--- config.mk ---
export PLATFORM = ihp-sg13g2
export DESIGN_NAME = rvlab_mmcm_reconfig_ctrl
export DESIGN_NICKNAME = d
export VERILOG_FILES = /design/src/rtl/rvlab_clk_pkg.sv /design/src/rtl/rvlab_lock_monitor.sv /design/src/rtl/rvlab_mmcm_reconfig_ctrl.sv
export SDC_FILE = /design/constraint.sdc
export NUM_CORES = 1
export LEC_CHECK = 0
export BUFFER_PORTS_ARGS = -buffer_cell sg13g2_buf_2
export CORE_MARGIN = 20
export CORE_UTILIZATION = 30
export DETAILED_ROUTE_END_ITERATION = 16
export PLACE_DENSITY = 0.44
export SLEW_MARGIN = 20
export SYNTH_ARGS = -nofsm -noshare
export SYNTH_HDL_FRONTEND = slang
export SYNTH_SLANG_ARGS = --single-unit
--- constraint.sdc ---
create_clock -name clk_i -period 1.6 [get_ports clk_i]
set_input_delay 0.24 -clock clk_i [delete_from_list [all_inputs] [get_ports clk_i]]
set_output_delay 0.24 -clock clk_i [all_outputs]
set_load 0.01 [all_outputs]
--- src/rtl/rvlab_clk_pkg.sv ---
// MMCM reconfiguration types, DRP register map and preset tables.
// Table rows are read-modify-write entries: mask bit 1 keeps the old bit.
package rvlab_clk_pkg;

  localparam int MMCM_NUM_CFG  = 2;
  localparam int MMCM_NUM_REGS = 8;

  localparam logic [6:0] DRP_CLKOUT0_R1 = 7'h08;
  localparam logic [6:0] DRP_CLKOUT0_R2 = 7'h09;
  localparam logic [6:0] DRP_CLKOUT1_R1 = 7'h0A;
  localparam logic [6:0] DRP_CLKOUT1_R2 = 7'h0B;
  localparam logic [6:0] DRP_CLKFBOUT   = 7'h14;
  localparam logic [6:0] DRP_DIVCLK     = 7'h16;
  localparam logic [6:0] DRP_LOCK1      = 7'h18;
  localparam logic [6:0] DRP_FILT1      = 7'h4E;

  typedef struct packed {
    logic [6:0]  addr;
    logic [15:0] mask;
    logic [15:0] data;
  } drp_entry_t;

  // VCO 1000 MHz: cfg0 CLKOUT0 /20 = 50 MHz, cfg1 /40 = 25 MHz;
  // CLKOUT1 /5 = 200 MHz in both.
  localparam drp_entry_t MMCM_CFG_TABLE
    [MMCM_NUM_CFG][MMCM_NUM_REGS] = '{
    '{
      '{DRP_CLKOUT0_R1, 16'h1000, 16'h028A},
      '{DRP_CLKOUT0_R2, 16'hFC00, 16'h0000},
      '{DRP_CLKOUT1_R1, 16'h1000, 16'h0083},
      '{DRP_CLKOUT1_R2, 16'hFC00, 16'h0080},
      '{DRP_CLKFBOUT,   16'h1000, 16'h0145},
      '{DRP_DIVCLK,     16'hC000, 16'h1041},
      '{DRP_LOCK1,      16'hFC00, 16'h03E8},
      '{DRP_FILT1,      16'h66FF, 16'h0800}
    },
    '{
      '{DRP_CLKOUT0_R1, 16'h1000, 16'h0514},
      '{DRP_CLKOUT0_R2, 16'hFC00, 16'h0000},
      '{DRP_CLKOUT1_R1, 16'h1000, 16'h0083},
      '{DRP_CLKOUT1_R2, 16'hFC00, 16'h0080},
      '{DRP_CLKFBOUT,   16'h1000, 16'h0145},
      '{DRP_DIVCLK,     16'hC000, 16'h1041},
      '{DRP_LOCK1,      16'hFC00, 16'h03E8},
      '{DRP_FILT1,      16'h66FF, 16'h0800}
    }
  };

  typedef enum logic [3:0] {
    ST_IDLE,
    ST_RD_REQ,
    ST_RD_WAIT,
    ST_WR_REQ,
    ST_WR_WAIT,
    ST_NEXT,
    ST_WAIT_LOCK,
    ST_DONE,
    ST_FAIL
  } rcfg_state_e;

  function automatic logic [15:0] drp_merge(
    input logic [15:0] rd,
    input drp_entry_t  e
  );
    return (rd & e.mask) | e.data;
  endfunction

endpackage

--- src/rtl/rvlab_lock_monitor.sv ---
// LOCKED synchroniser with stability counter and lock timeout.
// Everything is held cleared while en_i is low.
module rvlab_lock_monitor
  import rvlab_clk_pkg::*;
#(
  parameter int LOCK_STABLE  = 16,
  parameter int LOCK_TIMEOUT = 100000
) (
  input  logic clk_i,
  input  logic rst_ni,
  input  logic en_i,
  input  logic locked_i,
  output logic lock_ok_o,
  output logic lock_timeout_o
);

  localparam int SW = $clog2(LOCK_STABLE + 1);
  localparam int TW = $clog2(LOCK_TIMEOUT + 1);

  logic [1:0]    sync_q, sync_d;
  logic [SW-1:0] stab_q, stab_d;
  logic [TW-1:0] tmr_q, tmr_d;

  // Next-state for synchroniser, stability run and timeout timer.
  always_comb begin
    sync_d = 2'b00;
    stab_d = '0;
    tmr_d  = '0;
    if (en_i) begin
      sync_d = {sync_q[0], locked_i};
      if (sync_q[1] && stab_q != SW'(LOCK_STABLE))
        stab_d = stab_q + 1'b1;
      else if (sync_q[1])
        stab_d = stab_q;
      if (tmr_q != TW'(LOCK_TIMEOUT))
        tmr_d = tmr_q + 1'b1;
      else
        tmr_d = tmr_q;
    end
  end

  // Monitor state registers.
  always_ff @(posedge clk_i or negedge rst_ni) begin
    if (!rst_ni) begin
      sync_q <= 2'b00;
      stab_q <= '0;
      tmr_q  <= '0;
    end else begin
      sync_q <= sync_d;
      stab_q <= stab_d;
      tmr_q  <= tmr_d;
    end
  end

  assign lock_ok_o = en_i && sync_q[1] &&
                     stab_q == SW'(LOCK_STABLE - 1);
  assign lock_timeout_o = en_i &&
                          tmr_q == TW'(LOCK_TIMEOUT - 1);

endmodule

--- src/rtl/rvlab_mmcm_reconfig_ctrl.sv ---
// MMCM DRP reconfiguration sequencer: holds the MMCM in reset,
// rewrites one preset table by read-modify-write, then waits for lock.
module rvlab_mmcm_reconfig_ctrl
  import rvlab_clk_pkg::*;
#(
  parameter int NUM_CFG      = MMCM_NUM_CFG,
  parameter int NUM_REGS     = MMCM_NUM_REGS,
  parameter int DRP_TIMEOUT  = 64,
  parameter int LOCK_STABLE  = 16,
  parameter int LOCK_TIMEOUT = 100000,
  parameter int SEL_W = (NUM_CFG > 1) ? $clog2(NUM_CFG) : 1
) (
  input  logic             clk_i,
  input  logic             rst_ni,
  input  logic             start_i,
  input  logic [SEL_W-1:0] cfg_sel_i,
  output logic             busy_o,
  output logic             done_o,
  output logic             err_o,
  output logic             mmcm_rst_o,
  output logic             drp_den_o,
  output logic             drp_dwe_o,
  output logic [6:0]       drp_daddr_o,
  output logic [15:0]      drp_di_o,
  input  logic [15:0]      drp_do_i,
  input  logic             drp_drdy_i,
  input  logic             mmcm_locked_i
);

  localparam int CW  = (NUM_CFG > 1) ? $clog2(NUM_CFG) : 1;
  localparam int IW  = (NUM_REGS > 1) ? $clog2(NUM_REGS) : 1;
  localparam int DCW = $clog2(DRP_TIMEOUT + 1);
  localparam logic [31:0] NUM_CFG_U = NUM_CFG;

  rcfg_state_e    state_q, state_d;
  logic [CW-1:0]  cfg_q, cfg_d;
  logic [IW-1:0]  idx_q, idx_d;
  logic [DCW-1:0] dcnt_q, dcnt_d;
  logic [15:0]    wdata_q, wdata_d;
  logic           err_q, err_d;
  logic           mmcm_rst_q, mmcm_rst_d;
  logic           den, dwe;
  logic           lock_ok, lock_to;
  drp_entry_t     entry;

  assign entry = MMCM_CFG_TABLE[cfg_q][idx_q];

  rvlab_lock_monitor #(
    .LOCK_STABLE (LOCK_STABLE),
    .LOCK_TIMEOUT(LOCK_TIMEOUT)
  ) u_lock (
    .clk_i         (clk_i),
    .rst_ni        (rst_ni),
    .en_i          (state_q == ST_WAIT_LOCK),
    .locked_i      (mmcm_locked_i),
    .lock_ok_o     (lock_ok),
    .lock_timeout_o(lock_to)
  );

  // Sequencer next-state and DRP strobes.
  always_comb begin
    state_d = state_q;
    cfg_d   = cfg_q;
    idx_d   = idx_q;
    dcnt_d  = dcnt_q;
    wdata_d = wdata_q;
    err_d   = err_q;
    den     = 1'b0;
    dwe     = 1'b0;
    unique case (state_q)
      ST_IDLE: begin
        if (start_i) begin
          cfg_d = cfg_sel_i[CW-1:0];
          err_d = 1'b0;
          idx_d = '0;
          if (32'(cfg_sel_i) >= NUM_CFG_U)
            state_d = ST_FAIL;
          else
            state_d = ST_RD_REQ;
        end
      end
      ST_RD_REQ: begin
        den     = 1'b1;
        dcnt_d  = DCW'(1);
        state_d = ST_RD_WAIT;
      end
      ST_RD_WAIT: begin
        if (drp_drdy_i) begin
          wdata_d = drp_merge(drp_do_i, entry);
          state_d = ST_WR_REQ;
        end else if (dcnt_q == DCW'(DRP_TIMEOUT - 1)) begin
          state_d = ST_FAIL;
        end else begin
          dcnt_d = dcnt_q + 1'b1;
        end
      end
      ST_WR_REQ: begin
        den     = 1'b1;
        dwe     = 1'b1;
        dcnt_d  = DCW'(1);
        state_d = ST_WR_WAIT;
      end
      ST_WR_WAIT: begin
        if (drp_drdy_i)
          state_d = ST_NEXT;
        else if (dcnt_q == DCW'(DRP_TIMEOUT - 1))
          state_d = ST_FAIL;
        else
          dcnt_d = dcnt_q + 1'b1;
      end
      ST_NEXT: begin
        if (idx_q == IW'(NUM_REGS - 1)) begin
          state_d = ST_WAIT_LOCK;
        end else begin
          idx_d   = idx_q + 1'b1;
          state_d = ST_RD_REQ;
        end
      end
      ST_WAIT_LOCK: begin
        if (lock_ok)
          state_d = ST_DONE;
        else if (lock_to)
          state_d = ST_FAIL;
      end
      ST_DONE: state_d = ST_IDLE;
      ST_FAIL: state_d = ST_IDLE;
      default: state_d = ST_IDLE;
    endcase
    if (state_d == ST_FAIL)
      err_d = 1'b1;
    mmcm_rst_d = state_d inside {ST_RD_REQ, ST_RD_WAIT,
                                 ST_WR_REQ, ST_WR_WAIT,
                                 ST_NEXT};
  end

  // Sequencer registers; reset aborts any sequence in flight.
  always_ff @(posedge clk_i or negedge rst_ni) begin
    if (!rst_ni) begin
      state_q    <= ST_IDLE;
      cfg_q      <= '0;
      idx_q      <= '0;
      dcnt_q     <= '0;
      wdata_q    <= '0;
      err_q      <= 1'b0;
      mmcm_rst_q <= 1'b0;
    end else begin
      state_q    <= state_d;
      cfg_q      <= cfg_d;
      idx_q      <= idx_d;
      dcnt_q     <= dcnt_d;
      wdata_q    <= wdata_d;
      err_q      <= err_d;
      mmcm_rst_q <= mmcm_rst_d;
    end
  end

  assign busy_o      = !(state_q inside {ST_IDLE, ST_FAIL});
  assign done_o      = state_q == ST_DONE;
  assign err_o       = err_q;
  assign mmcm_rst_o  = mmcm_rst_q;
  assign drp_den_o   = den;
  assign drp_dwe_o   = dwe;
  assign drp_daddr_o = den ? entry.addr : 7'h00;
  assign drp_di_o    = dwe ? wdata_q : 16'h0000;

endmodule

==> reports/metrics.yaml, run 1 <==
portBuffers: 48
syn_to_final_growth_pct: 15.6
antennaDiodeCount: 0
seqPwrFrac_pct: 52.5
drt_iter0_markers: 71
synth_flop_cell: "dfrbpq_1"
wl_per_cell_um: 25.6
crit_arrival_ps: 1240
hold_class: "in -> reg"
ir_drop_v: 0.00604
synthMuxAreaShare_pct: 1.28
slew_viol_final: 0
synth_comb_area_leader: "simple AND/OR/NAND/NOR gates"
antenna_found_initial: 0
dieArea_um2: 31400
synth_nets: 375
p_clk_share_pct: 26.1
clock_latency_ps: 330
synth-xor-area-share_pct: 5.13
p_leak_uw: 0.746
drt-total-wl_um: 11200
synth_compound_area_share_pct: 10.4
p_sw_uw: 1140
globalplace.congestion: 0.476
outcome: "finished, violations left"
die_h_um: 177
grt_pass1_vias: 2736
dp_hpwl_um: 8720
clock_sinks: 57
rsz0062_at_grt: "false"
worstPathRequired_ps: 1360
cts_tree: "built"
crit_type: "reg -> out"
end_kind: "output pin"
grt_max_degree: 17
grt_usage_pct: 5.01
fin_tns_setup_ps: 0
fin_skew_ps: 5.16
ys_warn_count: 1
drive_gt1_share_pct: 18.3
startpoint_type: "register"
drc: 0
cap_violations: 0
final_common_cell: "dfrbpq_1"
cts_buffer_depth: 2
combPwrFrac_pct: 21.5
path_clk_slew_ps: 30
rows: 35
syn_inst: 353
drv_fanout: 1
violations: "fanout limit"
worst_pin_slew_ps: 368
powerDensity_nw_per_um2: 705
ioPinCount: 51
synth_cell_types: 36
ant_nets: 0
core_um2: 18100
layout_common_cells: "dfrbpq_1 (57), buf_2 (52), nor2_1 (38)"
setup_viol: 0
p_int_uw: 3470
timing.slew.headroom_pct: 85.3
rr_worst_depth: 6
vias: 2559
die-width_um: 177
p_sw_share_pct: 24.8
final_hold_viol_count: 0
postCtsHoldBufs: 0
vias_per_cell: 5.84
cts_made_buffers: 17
final_cells: 438
placedCellCount: 413
root_buffer: "buf_4"
fillers: 1215
initial_core_util_pct: 31.3
grt_pass1_wl_um: 17300
cts_max_level: 4
synthSimpleGateAreaFrac_pct: 28.3
drtPass1Iterations: 4
syn_avg_cell_area_um2: 16.0
nNetsFinal: 455
ys_seq_area_share_pct: 49.4
power_uw: 4610
holdPathStages: 2
tap_cells: 0
layout_min_cycle_time_ps: 1480
synth_seq_cells: 57
crit_fanout: 7
synth_area_um2: 5660
period_share_pct: 92.2
grt-ovfl-total: 0
maxClockFrequency_ghz: 0.678
-- stage by stage --
step	hold WS [ps]	util (%)	worst slack, ps	area (um2)
CTS	50.5	36.1	7.01	6530
detailed placement	252	33.7	319	6090
finish	64.4	36.1	124	6540
floorplan	244	-	600	5660
global route	34.1	36.1	2.91	6540
global placement	246	33.7	349	6090
-- cells by family (layout without fill, tap and decap cells) --
group | after synthesis | count (layout)
AOI/OAI and AO/OA | 61 | 61
xor gates and xnor gates | 20 | 20
buffers and inverters | 33 | 118
DFF | 57 | 57
muxes | 4 | 4
other | 1 | 1
and+or+nand+nor | 177 | 177
-- critical path, cell delays in order, from the launching register on --
cell and delay, ps:
dfrbpq_1 200, buf_1 140, nor2_1 130, nand2_2 80, inv_2 60, buf_1 170
buf_2 130
-- what timing repair did --
item                       4_1_cts  5_1_grt
setup endpoints to repair        7       18
pin swaps                        1        0
resized for setup                0        3
setup buffers                    1        0
gates cloned                     0        0
-- routing by layer --
layer | part of all wire, % | wire length, um | GRT usage, %
Metal2 | 55 | 6210 | 12.5
Metal3 | 44 | 4940 | 8.09
Metal4 | 0.43 | 48 | 0
Metal5 | 0 | 0 | 0
-- layout make-up --
cell class	instances	area, um2	share of cell area [%]
clock inverter	7	38.1	0.583
multi-input combinational	262	2550	39.1
inverter	13	72.6	1.11
tie	1	7.26	0.111
timing repair buffer	81	682	10.4
sequential	57	2790	42.7
clock buffer	17	392	5.99
-- cells in the mapped netlist (5+ instances only) --
library cell  number  area, um2
nand3_1           15        136
nand4_1            8       87.1
inv_1             12       65.3
buf_2              8       72.6
a22oi_1            7       75.9
nand2_1           36        261
or2_1              5       45.4
xnor2_1           15        218
xor2_1             5       72.6
nor3_1            14        127
buf_4              6       87.1
nor4_1             7       76.2
a21oi_1           17        154
nor2_1            38        276
nand2b_1           5       45.4
dfrbpq_1          57       2790
and3_1             5       63.5
and2_1            22        200
nor2b_1            5       45.4
o21ai_1           32        290
-- registers in the layout, indices dropped and copies added (netlist names) --
name	flops
u_lock.tmr_q	17
wdata_q	16
err_o	1
u_lock.stab_q	5
idx_q	3
state_q	4
mmcm_rst_o	1
u_lock.sync_q	2
dcnt_q	7
cfg_q	1
-- path summary, 6_finish.rpt --
kind                                   from          endpoint  slack, ps
max in group asynchronous            rst_ni        wdata_q[5]        970
min in group asynchronous            rst_ni   u_lock.tmr_q[3]        140
min                           mmcm_locked_i  u_lock.sync_q[0]         60
max reg2reg                      state_q[1]       wdata_q[11]        330
max                              state_q[2]         drp_den_o        120
min reg2reg                u_lock.sync_q[0]  u_lock.sync_q[1]        260
-- power groups by stage --
stage	Sequential, uW	Combinational, uW	Clock, uW
3_3_place_gp	2430	992	0
5_1_grt	2440	1120	1300
4_1_cts	2420	1000	1240
6_report	2420	989	1200
3_5_place_dp	2440	994	0
2_1_floorplan	2400	758	0
Power figures use the tool's default switching activity.
==> inputs of run 2 (changes only) <==
--- a/config.mk
+++ b/config.mk
@@ -6,10 +6,12 @@
 export NUM_CORES = 1
 export LEC_CHECK = 0
 export BUFFER_PORTS_ARGS = -buffer_cell sg13g2_buf_2
+export CELL_PAD_IN_SITES_DETAIL_PLACEMENT = 1
+export CELL_PAD_IN_SITES_GLOBAL_PLACEMENT = 1
 export CORE_MARGIN = 20
 export CORE_UTILIZATION = 30
 export DETAILED_ROUTE_END_ITERATION = 16
-export PLACE_DENSITY = 0.44
+export PLACE_DENSITY = 0.53
 export SLEW_MARGIN = 20
 export SYNTH_ARGS = -nofsm -noshare
 export SYNTH_HDL_FRONTEND = slang
==> reports/metrics.yaml, run 2 (synthesis gave the netlist of run 1 again) <==
grt-ovfl-total: 0  # unchanged
nNetsFinal: 458  # +0.66%
startpoint: "idx_q[0]"
drt_iter0_markers: 88  # +24%
worstPathRequired_ps: 1360  # about the same
violations: "fanout limit"
grt_pass1_wl_um: 18900  # +9.1%
hold_class: "in -> reg"
drive_gt1_share_pct: 18.1  # -0.12 points
drt-total-wl_um: 12100  # +8.0%
crit_arrival_ps: 1240  # about the same
core_um2: 18100  # unchanged
p_sw_uw: 1170  # +2.4%
path_clk_slew_ps: 30  # about the same
fin_skew_ps: 4.27  # -0.883 ps
grt_pass1_vias: 2934  # +7.2%
combPwrFrac_pct: 21.8  # +0.3 points
timing.slew.headroom_pct: 87.6  # +2.2 points
grt_usage_pct: 5.43  # +0.41 points
setup_viol: 0  # unchanged
syn_to_final_growth_pct: 16.3
rows: 35  # unchanged
drc: 0  # unchanged
fin_tns_setup_ps: 0  # unchanged
drv_fanout: 1  # unchanged
ioPinCount: 51  # unchanged
p_clk_share_pct: 26.0  # about the same
vias: 2632  # +2.9%
die-width_um: 177  # unchanged
p_leak_uw: 0.708  # -5.0%
layout_min_cycle_time_ps: 1480  # +7.86 ps
ir_drop_v: 0.00564  # -6.6%
cap_violations: 0  # unchanged
crit_fanout: 6  # -1
cts_max_level: 4  # unchanged
cts_made_buffers: 17  # unchanged
postCtsHoldBufs: 0  # unchanged
worst_pin_slew_ps: 312  # -55.9 ps
cts_buffer_depth: 2  # unchanged
final_hold_viol_count: 0  # unchanged
initial_core_util_pct: 31.3  # unchanged
tap_cells: 0  # unchanged
crit_family: "buffers and inverters"
antennaDiodeCount: 0  # unchanged
multi_input_area_um2: 2550  # unchanged
top_register: "u_lock.tmr_q"
worstHoldStart: "mmcm_locked_i"
reg_top3: "u_lock.tmr_q (17), wdata_q (16), dcnt_q (7)"
clock_latency_ps: 330  # about the same
powerDensity_nw_per_um2: 706  # +0.18%
maxClockFrequency_ghz: 0.674  # -0.53%
final_common_cell: "dfrbpq_1"
path_buf_inv: 3  # -1
end_kind: "output pin"
fillers: 1315  # +8.2%
dp_hpwl_um: 9540  # +9.4%
crit_path_top_delay_cell: "dfrbpq_1"
portBuffers: 48  # unchanged
die_h_um: 177  # unchanged
r2r-start: "state_q[0]"
largest_reg_flops: 17  # unchanged
seq_area_um2: 2790  # unchanged
wl_per_cell_um: 27.4  # +7.2%
crit_chain: "buf_1 > inv_1 > nor2_1 > and2_1 > buf_2"
globalplace.congestion: 0.487  # +2.3%
cts_tree: "built"
clock_sinks: 57  # unchanged
grt_max_degree: 17  # unchanged
root_buffer: "buf_4"
dieArea_um2: 31400  # unchanged
p_sw_share_pct: 25.2  # +0.40 points
crit_path_max_incr_delay_ps: 230  # +30 ps
pre_cts_ws_ps: 322  # +2.56 ps
setup_slack_ps: 117  # -7.86 ps
rsz0062_at_grt: "false"
antenna_found_initial: 0  # unchanged
outcome: "finished, violations left"
p_int_uw: 3470  # +0.23%
slew_viol_final: 0  # unchanged
vias_per_cell: 5.97  # +2.2%
startpoint_type: "register"
seqPwrFrac_pct: 52.2  # -0.3 points
ant_nets: 0  # unchanged
drtPass1Iterations: 4  # unchanged
layout_common_cells: "dfrbpq_1 (57), buf_2 (49), nor2_1 (38)"
crit_type: "reg -> out"
period_share_pct: 92.7  # +0.49 points
## run 2: layout make-up
type / instances / area share [%]
repair buffers: 84 / 11.0
clock buffers: 17 / 5.96
multi-input cells: 262 / 38.8
clock inverters: 7 / 0.579
tie cells: 1 / 0.110
inverters: 13 / 1.10
flip-flops and latches: 57 / 42.5
## run 2: what timing repair did
action | in CTS | in global routing
setup endpoints to repair | 11 | 12
setup buffers | 1 | 1
pin swaps | 1 | 1
gates resized for setup | 0 | 1
## run 2: path summary, 6_finish.rpt
path,slack (ps),cells past startpoint,end
worst max-delay path,120,5,drp_daddr_o[0]
worst min-delay path,60,2,u_lock.sync_q[0]
max in group asynchronous,1010,3,dcnt_q[2]
min in group asynchronous,260,2,wdata_q[15]
worst min register to register,260,1,u_lock.sync_q[1]
worst max register to register,330,6,wdata_q[11]
## run 2: stage by stage
step           power (uW)  util [%]  std cells  area, um2  hold slack (ps)
5_1_grt              4910      36.3        441       6580             25.4
3_5_place_dp         3470      33.9        415       6130              248
4_1_cts              4700      36.3        440       6560             44.2
3_3_place_gp         3450      33.9        415       6130              248
6_report             4640      36.3        441       6580             59.3
2_1_floorplan        3160         -        353       5660              244
## run 2: layer usage
metal	wire, um	share of wire (%)	vias to the layer above	GRT usage [%]
Metal5	0	0	-	0
Metal3	5300	44	12	8.68
Metal4	67	0.55	0	0
Metal1	-	-	1421	-
Metal2	6730	56	1199	13.6
## run 2: power groups by stage
stage	sequential [uW]	clock, uW	combinational, uW
floorplan	2400	0	758
finish	2420	1210	1010
CTS	2420	1240	1030
global route	2450	1310	1150
detailed placement	2440	0	1020
global placement	2440	0	1010
==> inputs of run 3 (changes only) <==
==> constraint.sdc (replaced) <==
create_clock -name clk_i -period 1.6 [get_ports clk_i]
set_input_delay 0.16 -clock clk_i [delete_from_list [all_inputs] [get_ports clk_i]]
set_output_delay 0.16 -clock clk_i [all_outputs]
set_load 0.01 [all_outputs]
==> reports/metrics.yaml, run 3 (synthesis gave the netlist of run 1 again) <==
vias_per_cell: 6.05  # +1.4%
grt_max_degree: 17  # unchanged
final_hold_viol_count: 0  # unchanged
drt_iter0_markers: 99  # +13%
initial_core_util_pct: 31.3  # unchanged
seq_area_um2: 2790  # unchanged
vias: 2675  # +1.6%
grt_usage_pct: 5.57  # +0.15 points
crit_type: "reg -> out"
worst_pin_slew_ps: 317  # +4.71 ps
grt_pass1_vias: 2941  # +0.24%
cts_max_level: 4  # unchanged
top_register: "u_lock.tmr_q"
path_clk_slew_ps: 30  # about the same
wl_metal2_um: 6620  # -1.6%
ir_drop_v: 0.00543  # -3.7%
largest_reg_flops: 17  # unchanged
portBuffers: 48  # unchanged
die-width_um: 177  # unchanged
clock_latency_ps: 330  # about the same
reg_top3: "u_lock.tmr_q (17), wdata_q (16), dcnt_q (7)"
cts_buffer_depth: 2  # unchanged
cts_tree: "built"
wl_metal3_um: 5480  # +3.5%
drt-total-wl_um: 12100  # +0.34%
grt_pass1_wl_um: 19500  # +2.9%
fillers: 1291  # -1.8%
pre_cts_ws_ps: 391  # +69.6 ps
ant_nets: 0  # unchanged
cap_violations: 0  # unchanged
ioPinCount: 51  # unchanged
layout_min_cycle_time_ps: 1420  # -62.9 ps
clock_sinks: 57  # unchanged
root_buffer: "buf_4"
crit_arrival_ps: 1260  # +20 ps
dieArea_um2: 31400  # unchanged
p_leak_uw: 0.716  # +1.1%
syn_to_final_growth_pct: 16.5
drv_fanout: 1  # unchanged
rows: 35  # unchanged
startpoint_type: "register"
rsz0062_at_grt: "false"
setup_slack_ps: 179  # +62.9 ps
maxClockFrequency_ghz: 0.704  # +4.4%
final_common_cell: "dfrbpq_1"
end_kind: "output pin"
globalplace.congestion: 0.485  # -0.49%
powerDensity_nw_per_um2: 703  # -0.38%
antennaDiodeCount: 0  # unchanged
grt-ovfl-total: 0  # unchanged
drc: 0  # unchanged
hold_class: "in -> reg"
slew_viol_final: 0  # unchanged
crit_fanout: 8  # +2
cts_made_buffers: 17  # unchanged
dp_hpwl_um: 9560  # +0.18%
multi_input_area_um2: 2550  # -0.21%
route.metal4.wl_um: 35  # -48%
setup_viol: 0  # unchanged
core_um2: 18100  # unchanged
hold_slack_ps: 23.2  # -36.1 ps
fin_skew_ps: 3.63  # -0.642 ps
drtPass1Iterations: 4  # unchanged
nNetsFinal: 459  # +0.22%
timing.slew.headroom_pct: 87.4  # -0.19 points
worstPathRequired_ps: 1440  # +80 ps
violations: "fanout limit"
cts_resized: 0  # unchanged
drive_gt1_share_pct: 17.6  # -0.49 points
outcome: "finished, violations left"
fin_tns_setup_ps: 0  # unchanged
layout_common_cells: "dfrbpq_1 (57), buf_2 (51), nor2_1 (38)"
final_area_um2: 6590  # +0.17%
die_h_um: 177  # unchanged
tap_cells: 0  # unchanged
power_uw: 4630  # -0.21%
place_area_um2: 6090  # -0.53%
wl_per_cell_um: 27.5  # +0.11%
period_share_pct: 88.8  # -3.9 points
antenna_found_initial: 0  # unchanged
==> run 3: changes by cell type in the layout (fill, tap and decap cells not counted), sizes merged <==
cell | previous run | this run
dlygate4sd3 | 0 | 3
buf | 101 | 99
==> run 3: worst max-delay path, cell delays in order, from the launching register on <==
cell      delay (ps)
dfrbpq_1         220
nand2b_1         200
nor2_2           150
buf_1            160
and2_1           110
buf_2             90
==> run 3: through the flow <==
stage	std cells	util, %
4_1_cts	439	36.2
6_report	442	36.4
3_3_place_gp	413	33.7
3_5_place_dp	413	33.7
5_1_grt	442	36.4
2_1_floorplan	353	-
==> run 3: timing repair <==
action                                  in CTS  in global routing
endpoints found under the hold margin        2                  1
endpoints found under the setup margin       0                 12
setup buffers                                0                  2
hold buffers                                 2                  1
==> run 3: worst paths after layout <==
check | startpoint | endpoint | slack (ps) | cells past startpoint
min in group asynchronous | rst_ni | u_lock.tmr_q[1] | 70 | 1
max reg2reg | state_q[0] | u_lock.stab_q[0] | 400 | 5
min | drp_do_i[14] | wdata_q[14] | 20 | 3
max | state_q[3] | drp_di_o[8] | 180 | 5
min reg2reg | u_lock.sync_q[0] | u_lock.sync_q[1] | 260 | 1
max in group asynchronous | rst_ni | wdata_q[1] | 1040 | 3
==> run 3: metal layers <==
layer	GRT usage, %	vias to the layer above	share of wire, %
Metal1	-	1424	-
Metal2	14.0	1243	55
Metal3	8.88	8	45
Metal4	0	0	0.29
Metal5	0	-	0
==> run 3: power breakdown <==
group | internal [uW] | switching [uW]
Combinational | 391 | 612
Sequential | 2310 | 115
Clock | 765 | 439
Total | 3470 | 1170
==> run 3: final cells by class <==
type / count / share of cell area [%]
clock inverters: 7 / 0.578
flip-flops and latches: 57 / 42.4
clock buffers: 17 / 5.95
repair buffers: 85 / 11.2
inverters: 13 / 1.10
multi-input cells: 262 / 38.7
tie cells: 1 / 0.110
